## src/rtl/ws2812b_frame_sched.sv

```systemverilog
// WS2812B frame scheduler: fetches NUM_LEDS pixels, serialises them MSB first, then holds latch for the reset gap.
// Optional WS2812B_BRIGHTNESS_EN adds an 8-bit bright input that scales each channel as (ch*(bright+1))>>8.
module ws2812b_frame_sched #(
    parameter int unsigned NUM_LEDS     = 8,
    parameter int unsigned RESET_CYCLES = 2500
) (
    input  logic        clk,
    input  logic        res,
    input  logic        start,
`ifdef WS2812B_BRIGHTNESS_EN
    input  logic [7:0]  bright,
`endif
    output logic        busy,
    output logic        done,
    output logic [7:0]  pix_addr,
    output logic        pix_rd,
    input  logic [23:0] pix_data,
    output logic        bit_data,
    output logic        bit_valid,
    input  logic        bit_ready,
    output logic        latch
);

    localparam int unsigned LAT_W    = (RESET_CYCLES > 1) ? $clog2(RESET_CYCLES) : 1;
    localparam logic [LAT_W-1:0] LAT_LAST = LAT_W'(RESET_CYCLES - 1);
    localparam logic [7:0]       LAST_IDX = 8'(NUM_LEDS - 1);

    typedef enum logic [2:0] {
        S_IDLE,
        S_FETCH,
        S_LOAD,
        S_SHIFT,
        S_LATCH
    } state_t;

    state_t           state_q;
    logic             busy_q;
    logic             done_q;
    logic [7:0]       pix_addr_q;
    logic             pix_rd_q;
    logic             rd_dly_q;
    logic             bit_valid_q;
    logic             latch_q;
    logic [7:0]       idx_q;
    logic [4:0]       cnt_q;
    logic [23:0]      sh_q;
    logic [23:0]      hold_q;
    logic [LAT_W-1:0] lat_q;
    logic [23:0]      pix_in;

`ifdef WS2812B_BRIGHTNESS_EN
    function automatic logic [7:0] scale_ch(input logic [7:0] ch, input logic [7:0] b);
        logic [15:0] prod;
        prod = {8'd0, ch} * ({8'd0, b} + 16'd1);
        return prod[15:8];
    endfunction

    assign pix_in = {scale_ch(pix_data[23:16], bright),
                     scale_ch(pix_data[15:8],  bright),
                     scale_ch(pix_data[7:0],   bright)};
`else
    assign pix_in = pix_data;
`endif

    always_ff @(posedge clk) begin
        if (!res) begin
            state_q     <= S_IDLE;
            busy_q      <= 1'b0;
            done_q      <= 1'b0;
            pix_addr_q  <= '0;
            pix_rd_q    <= 1'b0;
            rd_dly_q    <= 1'b0;
            bit_valid_q <= 1'b0;
            latch_q     <= 1'b0;
            idx_q       <= '0;
            cnt_q       <= '0;
            sh_q        <= '0;
            hold_q      <= '0;
            lat_q       <= '0;
        end else begin
            done_q   <= 1'b0;
            pix_rd_q <= 1'b0;
            rd_dly_q <= pix_rd_q;
            case (state_q)
                S_IDLE: begin
                    // The done cycle is still IDLE, so start must be masked there explicitly.
                    if (start && !done_q) begin
                        state_q    <= S_FETCH;
                        busy_q     <= 1'b1;
                        idx_q      <= '0;
                        pix_addr_q <= '0;
                        pix_rd_q   <= 1'b1;
                    end
                end
                S_FETCH: begin
                    state_q <= S_LOAD;
                end
                S_LOAD: begin
                    sh_q    <= pix_in;
                    cnt_q   <= '0;
                    state_q <= S_SHIFT;
                    if (idx_q != LAST_IDX) begin
                        pix_rd_q   <= 1'b1;
                        pix_addr_q <= idx_q + 8'd1;
                    end
                end
                S_SHIFT: begin
                    if (rd_dly_q) begin
                        hold_q <= pix_in;
                    end
                    if (!bit_valid_q) begin
                        bit_valid_q <= 1'b1;
                    end else if (bit_ready) begin
                        if (cnt_q == 5'd23) begin
                            cnt_q <= '0;
                            if (idx_q != LAST_IDX) begin
                                // Seamless hand-over to the prefetched pixel, then prefetch the one after.
                                sh_q  <= hold_q;
                                idx_q <= idx_q + 8'd1;
                                if ((idx_q + 8'd1) != LAST_IDX) begin
                                    pix_rd_q   <= 1'b1;
                                    pix_addr_q <= idx_q + 8'd2;
                                end
                            end else begin
                                sh_q        <= {sh_q[22:0], 1'b0};
                                bit_valid_q <= 1'b0;
                                latch_q     <= 1'b1;
                                lat_q       <= '0;
                                state_q     <= S_LATCH;
                            end
                        end else begin
                            sh_q  <= {sh_q[22:0], 1'b0};
                            cnt_q <= cnt_q + 5'd1;
                        end
                    end
                end
                S_LATCH: begin
                    if (lat_q == LAT_LAST) begin
                        latch_q <= 1'b0;
                        done_q  <= 1'b1;
                        busy_q  <= 1'b0;
                        state_q <= S_IDLE;
                    end else begin
                        lat_q <= lat_q + 1'b1;
                    end
                end
                default: begin
                    state_q <= S_IDLE;
                end
            endcase
        end
    end

    assign busy      = busy_q;
    assign done      = done_q;
    assign pix_addr  = pix_addr_q;
    assign pix_rd    = pix_rd_q;
    assign bit_data  = sh_q[23];
    assign bit_valid = bit_valid_q;
    assign latch     = latch_q;

endmodule

```

## config.mk

```make
export PLATFORM = ihp-sg13g2
export DESIGN_NAME = ws2812b_frame_sched
export DESIGN_NICKNAME = d
export VERILOG_FILES = /design/src/rtl/ws2812b_frame_sched.sv
export SDC_FILE = /design/constraint.sdc
export NUM_CORES = 1
export LEC_CHECK = 0
export BUFFER_PORTS_ARGS = -buffer_cell sg13g2_buf_2
export CORE_ASPECT_RATIO = 1.2
export CORE_MARGIN = 24
export CORE_UTILIZATION = 60
export DETAILED_ROUTE_END_ITERATION = 10
export MAX_ROUTING_LAYER = Metal4
export PLACE_DENSITY = 0.82
export SLEW_MARGIN = 15
export SYNTH_ARGS = -nofsm -noshare
export SYNTH_HDL_FRONTEND = slang
export SYNTH_SLANG_ARGS = --single-unit
```

## constraint.sdc

```tcl
create_clock -name clk -period 1.7 [get_ports clk]
set_input_delay 0.255 -clock clk [delete_from_list [all_inputs] [get_ports clk]]
set_output_delay 0.255 -clock clk [all_outputs]
set_load 0.05 [all_outputs]
```

### Yosys cells after proc, flatten, opt, wreduce, memory -nomap -nowiden

Cells that the tools add are included.

* multiplexer cells: 54
* reductions and logical operators: 17
* add/sub/neg operators: 4
* eq/ne operators: 18

Operators with widths (number)
* 2-to-1 mux 24 bit: 4
* 2-to-1 mux 8 bit: 10
* 2-to-1 mux 12 bit: 5
* case mux 24 bit (2 select lines): 1
* case mux 12 bit (2 select lines): 1
* case mux 8 bit (3 select lines): 1
* AND reduction 6 bit: 4
* != test 2 bit (second input constant): 10
* 2-to-1 mux 3 bit: 6
* 2-to-1 mux 1 bit: 17
* != test 8 x 3 -> 1 bit (second input constant): 2
* case mux 8 bit (2 select lines): 1
* 2-to-1 mux 5 bit: 3
* case mux 3 bit (5 select lines): 1
* adder 12 x 1 -> 12 bit (second input constant): 1
* == test 12 bit (second input constant): 1
* case mux 5 bit (2 select lines): 1
* adder 8 x 1 -> 8 bit (second input constant): 1
* adder 8 x 2 -> 8 bit (second input constant): 1
* AND reduction 8 bit: 1
* nonzero test 2 bit: 4
* == test 3 x 2 -> 1 bit (second input constant): 2
* AND reduction 3 bit: 2
* adder 5 x 1 -> 5 bit (second input constant): 1
* other kinds (10): 12

* output and inout bits: 14
* word-level logic and storage cells: 106
* register bits: 90
* input bits: 28

### Logic depth before layout (Yosys ltp)

Gate-level depths: netlist (run 1).

* depth in word-level cells: 8
* mapped depth: 10
* gate-level depth less buffers: 5

### Least setup slack after synthesis (run 1)

No wires, ideal clock.

* kind: reg2reg
* start point: register bit_valid_q, in the netlist bit_valid
* end point: register lat_q[5]
* cell stages (with the launch flop): 8
* clock period less this slack: 1.331 ns
* path slack: 0.369 ns
* library setup time: 0.122 ns
* path buffers: 2
* required time: 1.578 ns
* arrival time: 1.209 ns
* path through: dfrbpq_1 -> nand2_1 -> nor3_2 -> nand3_1 -> buf_4 -> buf_4 -> a21oi_2 -> mux2_1

* longest elaborated chain between the ends: 2

Ends and longest elaborated chain
* from (decl): RTL line 42 `logic bit_valid_q;`
* from (signal assigned): RTL line 73 `bit_valid_q <= 1'b0;`
* from (signal assigned): RTL line 112 `bit_valid_q <= 1'b1;`
* from (signal assigned): RTL line 126 `bit_valid_q <= 1'b0;`
* != test 2 bit (no line)
* AND reduction 6 bit (no line)
* to (signal assigned): RTL line 144 `lat_q <= lat_q + 1'b1;`
* to (decl): RTL line 48 `logic [LAT_W-1:0] lat_q;`

No other way between the ends.
A chain may end at the register's enable or synchronous reset.

### Worst setup path after layout (run 1)

* start point: register idx_q[1]
* end point: register pix_addr_q[7], in the netlist pix_addr[7]

* longest elaborated chain between the ends: 7
* elaborated cells between the ends (all ways): 15
* those cells by class: 2 x add/sub; 5 x eq/ne; 7 x mux; 1 x reduce/logical

Ends and longest elaborated chain
* from (decl): RTL line 44 `logic [7:0] idx_q;`
* from (signal assigned): RTL line 119 `idx_q <= idx_q + 8'd1;`
* adder 8 x 2 -> 8 bit: RTL line 122 `pix_addr_q <= idx_q + 8'd2;`
* 2-to-1 mux 8 bit: RTL line 120 `if ((idx_q + 8'd1) != LAST_IDX) begin`
* 2-to-1 mux 8 bit: RTL line 116 `if (idx_q != LAST_IDX) begin`
* 2-to-1 mux 8 bit: RTL line 114 `if (cnt_q == 5'd23) begin`
* 2-to-1 mux 8 bit: RTL line 113 `end else if (bit_ready) begin`
* 2-to-1 mux 8 bit: RTL line 111 `if (!bit_valid_q) begin`
* case mux 8 bit (3 select lines): RTL line 84 `case (state_q)`
* to (signal assigned): RTL line 104 `pix_addr_q <= idx_q + 8'd1;`
* to (signal assigned): RTL line 122
* to (decl): RTL line 39 `logic [7:0] pix_addr_q;`

Several ways; a longest one is shown, not always the timed one. The select of a mux whose other input is x is not followed.

==> results of run 1 <==
cells in the final DEF, fill, tap and decap left out, types with 2 or more instances in the layout:
cell	instances
xor2_1	3
nand3_1	21
nand4_1	7
and4_1	2
nand2_1	18
and3_1	13
nor3_1	16
a21oi_1	23
nor3_2	3
dfrbpq_1	90
tiehi	90
buf_8	16
a21oi_2	7
nor2_2	2
nand2b_1	7
inv_1	65
or2_1	2
xnor2_1	5
a22oi_1	27
o21ai_1	32
buf_2	45
or4_1	2
mux2_1	64
nor4_1	4
a221oi_1	5
nand3b_1	5
and2_2	2
a21o_1	2
nor2b_1	5
nor2_1	23
buf_4	3
and2_1	43
buf_1	40
cell families after synthesis:
family,share of synthesized area
simple gates,0.186
buf+inv,0.0860
compound gates,0.108
flops,0.480
mux,0.126
xor+xnor,0.0126
other cells,0.000790
Yosys cell counts, drive strengths merged, types with 2 or more instances:
cell	n
or2	2
and4	2
xnor2	5
nand2	19
nor3	19
dfrbpq	90
nor2b	6
a21o	2
nand3b	5
a21oi	30
mux2	64
and2	45
a22oi	27
or4	2
xor2	3
nor2	25
nand3	21
nand2b	7
inv	59
a221oi	5
nand4	7
buf	44
nor4	5
and3	13
o21ai	32
power groups by stage:
stage | Combinational, mW | Clock (mW) | Sequential [mW]
floorplan | 0.387 | 0 | 3.12
global placement | 0.527 | 0 | 3.10
detailed placement | 0.543 | 0 | 3.10
CTS | 0.546 | 1.28 | 3.07
global route | 0.609 | 1.36 | 3.08
finish | 0.552 | 1.25 | 3.07
stage by stage:
step,cell area [um^2],instances,setup slack (ns)
finish,10500,696,0.131
global route,10500,696,0.0381
CTS,10500,696,0.156
detailed placement,10100,673,0.166
global placement,10100,673,0.230
floorplan,9830,630,0.369
how the worst min path moves through the flow:
stage                            from   endpoint  slack (ns)  depth (start not counted)
final                     pix_data[0]  hold_q[0]        0.11                          3
after global routing      pix_data[9]    sh_q[9]        0.11                          3
after CTS                 pix_data[0]  hold_q[0]         0.1                          3
after detailed placement       pix_rd   rd_dly_q        0.28                          1
after global placement         pix_rd   rd_dly_q        0.27                          1
after floorplan             hold_q[0]  hold_q[0]        0.28                          2
registers in the layout, summed over array words and instances (netlist names):
name and count:
hold_q 24, sh_q 24, lat_q 12, idx_q 8, pix_addr 8, cnt_q 5, state_q 3, bit_valid 1
busy 1, done 1, latch 1, pix_rd 1, rd_dly_q 1
critical path, delay by kind of cell, from the launching register on:
kind            cells  cell delay [ns]
compound gates      1             0.25
buf+inv             1             0.21
flops               1             0.25
mux                 1             0.19
simple gates        3             0.56
cell type report:
type                    count  area, um^2  share of cell area
flip-flops and latches     90        4410               0.419
multi-input cells         347        3980               0.378
clock inverters             6        32.7             0.00311
clock buffers              17         392              0.0373
repair buffers             87         728              0.0692
inverters                  59         321              0.0305
tie cells                  90         653              0.0621
metal layers:
metal / vias up / share of wire / track usage
Metal1: 2126 / - / -
Metal2: 1760 / 0.54 / 0.202
Metal3: 138 / 0.41 / 0.109
Metal4: 0 / 0.045 / 0.00214
Metal5: - / 0 / -
==> impl_metrics.ini, run 1 <==
[run_status]
outcome = finished with violations
violations = fanout limit

[setup_path]
worst-setup-path-type = flip-flop to flip-flop
r2r_slack_ns = 0.13
r2r-end = pix_addr[7]
crit_top_cell = and2_2
crit_path_top_delay_cell = dfrbpq_1
reg2reg_depth = 6
worstSetupEndpointType = flip-flop
critical_path_arrival_ns = 1.79
worstPathRequired_ns = 1.92
critPathLaunch = idx_q[1]
cp_max_fo = 8
worstPathCellList = and2_2, nand4_1, and2_2, a221oi_1, buf_2, mux2_1
worstSetupEndpoint = pix_addr[7]
start_kind = flip-flop
slowest_delay_ns = 0.25
r2r-start = idx_q[1]

[layout]
antenna_cells = 0
synthToLayoutAreaGrowth_pct = 14.5
post-route-util = 0.704
drive_above_1_share = 0.116
fillers = 692
nets = 720

[clocking]
cts_root_buf = buf_4
htreeDepth = 4
path_clk_slew_ns = 0.03
numCtsBuffers = 17
cts_setup_buffers = 0
cts_buffer_depth = 2
hold_buffers = 0
worstSkewPairLatency_ns = 0.34
cts_resized = 0
clock-sinks = 90
tritoncts = built

[floorplanning]
io_pins = 42
core_um2 = 14900
tap_cells = 0
start_util = 0.615
placement_rows = 35
dieArea_um2 = 29500
fp.dieH_um = 184
die_x_um = 161

[drt]
vias_per_cell = 5.78
wl_metal4_um = 706
route.vias.total = 4024
wl_metal2_mm = 8.55
wl_mm = 15.8
avgRoutedWirePerCell_um = 22.6
drtIter0Drc = 287
drt-pass1-iter-count = 4
route.metal3.wl_mm = 6.50
ant_nets = 0
drcViolationCount = 0

[timing]
skew_ns = 0.00606
post-route-period-util = 0.923
hold_viol_final = 0
fanout_violations = 1
setup_tns_ns = 0
period_minus_slack_ns = 1.57
holdWs_ns = 0.108
rsz0062_at_grt = no
relSlewSlack = 0.848
fmax_mhz = 637
setup_viol = 0
tightestPinTransition_ns = 0.381
slew_violations = 0

[global_route]
antenna_found_initial = 0
track_usage = 0.105
grt_first_pass_wirelength_mm = 25.9
overflow = 0
grt_pass1_vias = 4136
grt_start_max_net_pins = 17

[synth]
synth_flop_cell = dfrbpq_1
synth_top_area_cell = dfrbpq_1
yosysSeqAreaShare = 0.480
synth_warnings = 1
syn-cell-area_um2 = 9180
syn_inst = 541
ys_types = 38
synth_top_area_share = 0.480
ys_top_cells_by_area = dfrbpq_1, mux2_1, and2_1, inv_1, a22oi_1
ys_seq_elements = 90
synth_area_per_cell_um2 = 17.0

[place]
port_buffers = 41
dp_hpwl_mm = 12.3
place_congestion = 0.612

[pwr]
power.switching_uw = 920
seq_power_share = 0.630
p_int_mw = 3.95
power.density_nw_per_um2 = 464
swShare = 0.189
pwr-share-clk = 0.256
power.total_mw = 4.87
pwr-share-comb = 0.113
total_leakage_power_nw = 330
ir_drop_uv = 6930

[job]
cap_violations = 0

[min_path]
min_path_type = input port to flip-flop
Note: power is estimated with default switching activity, not from simulation.
==> run 2, diff against run 1 <==
--- a/config.mk
+++ b/config.mk
@@ -11,4 +11,5 @@
 export CORE_UTILIZATION = 60
 export DETAILED_ROUTE_END_ITERATION = 10
+export GPL_ROUTABILITY_DRIVEN = 0
 export MAX_ROUTING_LAYER = Metal4
 export PLACE_DENSITY = 0.82
==> constraint.sdc (replaced) <==
create_clock -name clk -period 1.7 [get_ports clk]
set_input_delay 0.17 -clock clk [delete_from_list [all_inputs] [get_ports clk]]
set_output_delay 0.17 -clock clk [all_outputs]
set_load 0.05 [all_outputs]
==> impl_metrics.ini, run 2 (synthesis gave the netlist of run 1 again) <==
[min_path]
min_path_type = input port to flip-flop

[timing]
fmax_mhz = 659
tightestPinTransition_ns = 0.366
holdWs_ns = 0.0215
rsz0062_at_grt = no
slew_violations = 0
period_minus_slack_ns = 1.52
hold_viol_final = 0
post-route-period-util = 0.892
fanout_violations = 1
skew_ns = 0.00604
relSlewSlack = 0.854
setup_viol = 0
setup_tns_ns = 0

[job]
cap_violations = 0

[clocking]
hold_buffers = 0
cts_resized = 0
cts_buffer_depth = 2
clock-sinks = 90
worstSkewPairLatency_ns = 0.34
htreeDepth = 4
cts_root_buf = buf_4
numCtsBuffers = 17
cts_setup_buffers = 0
path_clk_slew_ns = 0.04
tritoncts = built

[floorplanning]
die_x_um = 161
dieArea_um2 = 29500
core_um2 = 14900
tap_cells = 0
placement_rows = 35
fp.dieH_um = 184
start_util = 0.615
io_pins = 42

[layout]
final_cell_mix = dfrbpq_1, tiehi, inv_1
drive_above_1_share = 0.111
top_regs = hold_q: 24 flops, sh_q: 24 flops, lat_q: 12 flops
nets = 720
antenna_cells = 0
stdcell_area_um2 = 10500
post-route-util = 0.704
synthToLayoutAreaGrowth_pct = 14.4

[setup_path]
worstPathRequired_ns = 1.91
start_kind = flip-flop
slowest_delay_ns = 0.23
worstSetupEndpointType = flip-flop
worst-setup-path-type = flip-flop to flip-flop
critical_path_arrival_ns = 1.73
crit_path_top_delay_cell = a22oi_1
crit_family = buffers and inverters
worstPathCellList = buf_1, nor2b_1, and2_1, buf_1, a22oi_1, buf_1, nand3b_1, a21oi_1
cp_max_fo = 6
crit_top_cell = buf_1
cp_num_buf_inv = 3

[place]
placed_cell_area_um2 = 10100
port_buffers = 41
dp_hpwl_mm = 12.5

[global_route]
antenna_found_initial = 0
grt_start_max_net_pins = 17
track_usage = 0.105
overflow = 0
grt_pass1_vias = 4203
grt_first_pass_wirelength_mm = 26.2

[run_status]
violations = fanout limit
outcome = finished with violations

[pwr]
power.total_mw = 4.90
total_leakage_power_nw = 332
ir_drop_uv = 6540
power.density_nw_per_um2 = 466

[drt]
drcViolationCount = 0
avgRoutedWirePerCell_um = 23.2
ant_nets = 0
vias_per_cell = 5.89
route.vias.total = 4100
wl_mm = 16.1
drtIter0Drc = 206
drt-pass1-iter-count = 4
## run 2: changes by cell type in the layout (fill, tap and decap cells not counted)
cell	change
buf_1	+4
buf_2	-3
buf_4	-2
buf_8	+1
## run 2: per-stage QoR
| stage | setup slack, ns | instances |
|---|---|---|
| 2_1_floorplan | 0.369 | 630 |
| 3_3_place_gp | 0.272 | 673 |
| 3_5_place_dp | 0.229 | 673 |
| 4_1_cts | 0.216 | 696 |
| 5_1_grt | 0.0940 | 696 |
| 6_report | 0.183 | 696 |
## run 2: layout make-up
type                       count  area, um^2
timing repair buffer          87         724
inverter                      59         321
fill                         689        4410
multi-input combinational    347        3980
tie                           90         653
clock inverter                 6        32.7
clock buffer                  17         392
sequential                    90        4410
## run 2: tightest hold or removal path: stages
cell     delay [ns]
buf_2          0.07
nand2_1        0.03
a21oi_1        0.05
## run 2: path summary, 6_finish.rpt
| path | from | depth (start not counted) | slack, ns | to |
|---|---|---|---|---|
| setup reg to reg | state_q[2] | 8 | 0.18 | state_q[0] |
| hold / removal | pix_data[0] | 3 | 0.02 | hold_q[0] |
| hold reg to reg | pix_rd | 1 | 0.28 | rd_dly_q |
| setup / recovery | state_q[2] | 8 | 0.18 | state_q[0] |
## run 2: metal layers
| layer | vias up | global-route usage | wire length, um |
|---|---|---|---|
| Metal1 | 2130 | - | - |
| Metal2 | 1836 | 0.202 | 8620 |
| Metal3 | 134 | 0.112 | 6780 |
| Metal4 | 0 | 0.000918 | 738 |
| Metal5 | - | - | 0 |
## run 2: where the power goes
part | internal, mW | total [mW] | switching (mW)
sequential | 3.02 | 3.08 | 0.0522
clock | 0.720 | 1.26 | 0.545
combinational | 0.214 | 0.561 | 0.346
==> run 3, diff against run 2 <==
Settings changed: ABC_AREA set to 1, CORE_UTILIZATION 60 to 59, PLACE_DENSITY 0.82 to 0.81.
==> impl_metrics.ini, run 3 <==
[timing]
post-route-period-util = 0.899
relSlewSlack = 0.907
slew_violations = 0
setup_ws_ns = 0.171
setup_viol = 0
setup_tns_ns = 0
hold_viol_final = 0
fmax_mhz = 654
tightestPinTransition_ns = 0.234
skew_ns = 0.00689
period_minus_slack_ns = 1.53
fanout_violations = 1
rsz0062_at_grt = no

[pwr]
power.density_nw_per_um2 = 596
swShare = 0.251
seq_power_share = 0.588
total_leakage_power_nw = 297
power.total_mw = 5.95
ir_drop_uv = 7520
p_int_mw = 4.46
pwr-share-clk = 0.210
pwr-share-comb = 0.201
power.switching_mw = 1.50

[synth]
ys_seq_elements = 90
yosysSeqAreaShare = 0.521
ys_types = 31
synth_flop_cell = dfrbpq_1
synth_area_per_cell_um2 = 15.0
synth_top_area_share = 0.521
synth_commonest_cells = a21oi_1, dfrbpq_1, o21ai_1
ys_top_cells_by_area = dfrbpq_1, a21oi_1, o21ai_1, nand2_1, nor2_1
synth_warnings = 1
synth_top_area_cell = dfrbpq_1
synth.most_common_cell = a21oi_1
syn-cell-area_um2 = 8460
syn_inst = 564

[drt]
drtIter0Drc = 212
avgRoutedWirePerCell_um = 20.0
route.vias.total = 4160
ant_nets = 0
drcViolationCount = 0
drt-pass1-iter-count = 5
wl_mm = 14.7
vias_per_cell = 5.67

[clocking]
hold_buffers = 0
worstSkewPairLatency_ns = 0.34
cts_root_buf = buf_4
cts_buffer_depth = 2
numCtsBuffers = 17
clock-sinks = 90
cts_resized = 0
cts_setup_buffers = 0
htreeDepth = 4
tritoncts = built
path_clk_slew_ns = 0.04

[layout]
mostFrequentLayoutCell = a21oi_1
post-route-util = 0.713
final_cell_mix = a21oi_1, dfrbpq_1, tiehi
synthToLayoutAreaGrowth_pct = 18.1
top_regs = hold_q: 24 flops, sh_q: 24 flops, lat_q: 12 flops
stdcell_area_um2 = 9980
nets = 758
antenna_cells = 0
fillers = 680
drive_above_1_share = 0.109

[run_status]
outcome = finished with violations
violations = fanout limit

[place]
placed_cell_area_um2 = 9510
dp_hpwl_mm = 11.3
place_ws_ns = 0.139
port_buffers = 41

[floorplanning]
core_um2 = 14000
placement_rows = 34
tap_cells = 0
start_util = 0.604
io_pins = 42
die_x_um = 157
dieArea_um2 = 28200
fp.dieH_um = 179

[global_route]
grt_pass1_vias = 4135
track_usage = 0.103
grt_first_pass_wirelength_mm = 24.2
antenna_found_initial = 0
overflow = 0
grt_start_max_net_pins = 17

[setup_path]
worst-setup-path-type = flip-flop to flip-flop
cp_max_fo = 7
start_kind = flip-flop
critical_path_arrival_ns = 1.75
worstPathRequired_ns = 1.92
worstSetupEndpointType = flip-flop

[min_path]
min_path_type = input port to flip-flop

[job]
cap_violations = 0
[run 3: cell types whose count changed in the layout (fill, tap and decap cells not counted), sizes merged, moves of 12 or more]
cell	before	now
a22oi	27	4
o21ai	32	84
nand2	19	51
nor2	25	50
a21oi	30	122
and3	13	1
mux2	64	0
and2	45	3
[run 3: final timing paths]
| kind | start | endpoint | slack (ns) | depth (start not counted) |
|---|---|---|---|---|
| setup / recovery | cnt_q[0] | lat_q[11] | 0.17 | 10 |
| hold / removal | pix_data[21] | hold_q[21] | 0.04 | 3 |
| setup reg to reg | cnt_q[0] | lat_q[11] | 0.17 | 10 |
| hold reg to reg | pix_rd | rd_dly_q | 0.28 | 2 |
[run 3: layout make-up]
cell class,instances,area (um^2),area share
Timing Repair Buffer,93,767,0.0769
Inverter,54,307,0.0307
Tie cell,90,653,0.0654
Clock buffer,17,392,0.0393
Sequential cell,90,4410,0.442
Multi-Input combinational cell,384,3420,0.343
Clock inverter,6,32.7,0.00327
[run 3: kinds of logic after synthesis]
group / synth area share
AO/OA/AOI/OAI: 0.231
flip-flops: 0.521
AND/OR/NAND/NOR: 0.168
XOR/XNOR: 0.00515
other: 0.000858
buffers and inverters: 0.0730
[run 3: metal layers]
metal   routed length, um  GRT usage
Metal4                676   0.000654
Metal3               5800      0.105
Metal2               8200      0.204
Metal5                  0          -
[run 3: power groups by stage]
| stage | clock (mW) | combinational, mW | sequential (mW) |
|---|---|---|---|
| finish | 1.25 | 1.20 | 3.50 |
| global route | 1.36 | 1.35 | 3.52 |
| CTS | 1.28 | 1.20 | 3.50 |
| detailed placement | 0 | 1.19 | 3.53 |
| global placement | 0 | 1.15 | 3.53 |
| floorplan | 0 | 0.688 | 3.67 |
[run 3: metrics by stage]
stage               hold slack [ns]  std cells
floorplan                     0.266        653
global placement              0.277        706
detailed placement            0.280        706
CTS                          0.0305        729
global route                 0.0194        734
finish                       0.0414        734
[run 3: worst max-delay path: stages (launching register included)]
cell and delay [ns]:
dfrbpq_1 0.22, nand3_1 0.20, buf_1 0.12, nor3_1 0.14, nand3_1 0.23, nand2_2 0.16
nand2_2 0.07, nor2_2 0.09, nand2_2 0.06, nand2_1 0.04, nor2b_1 0.09
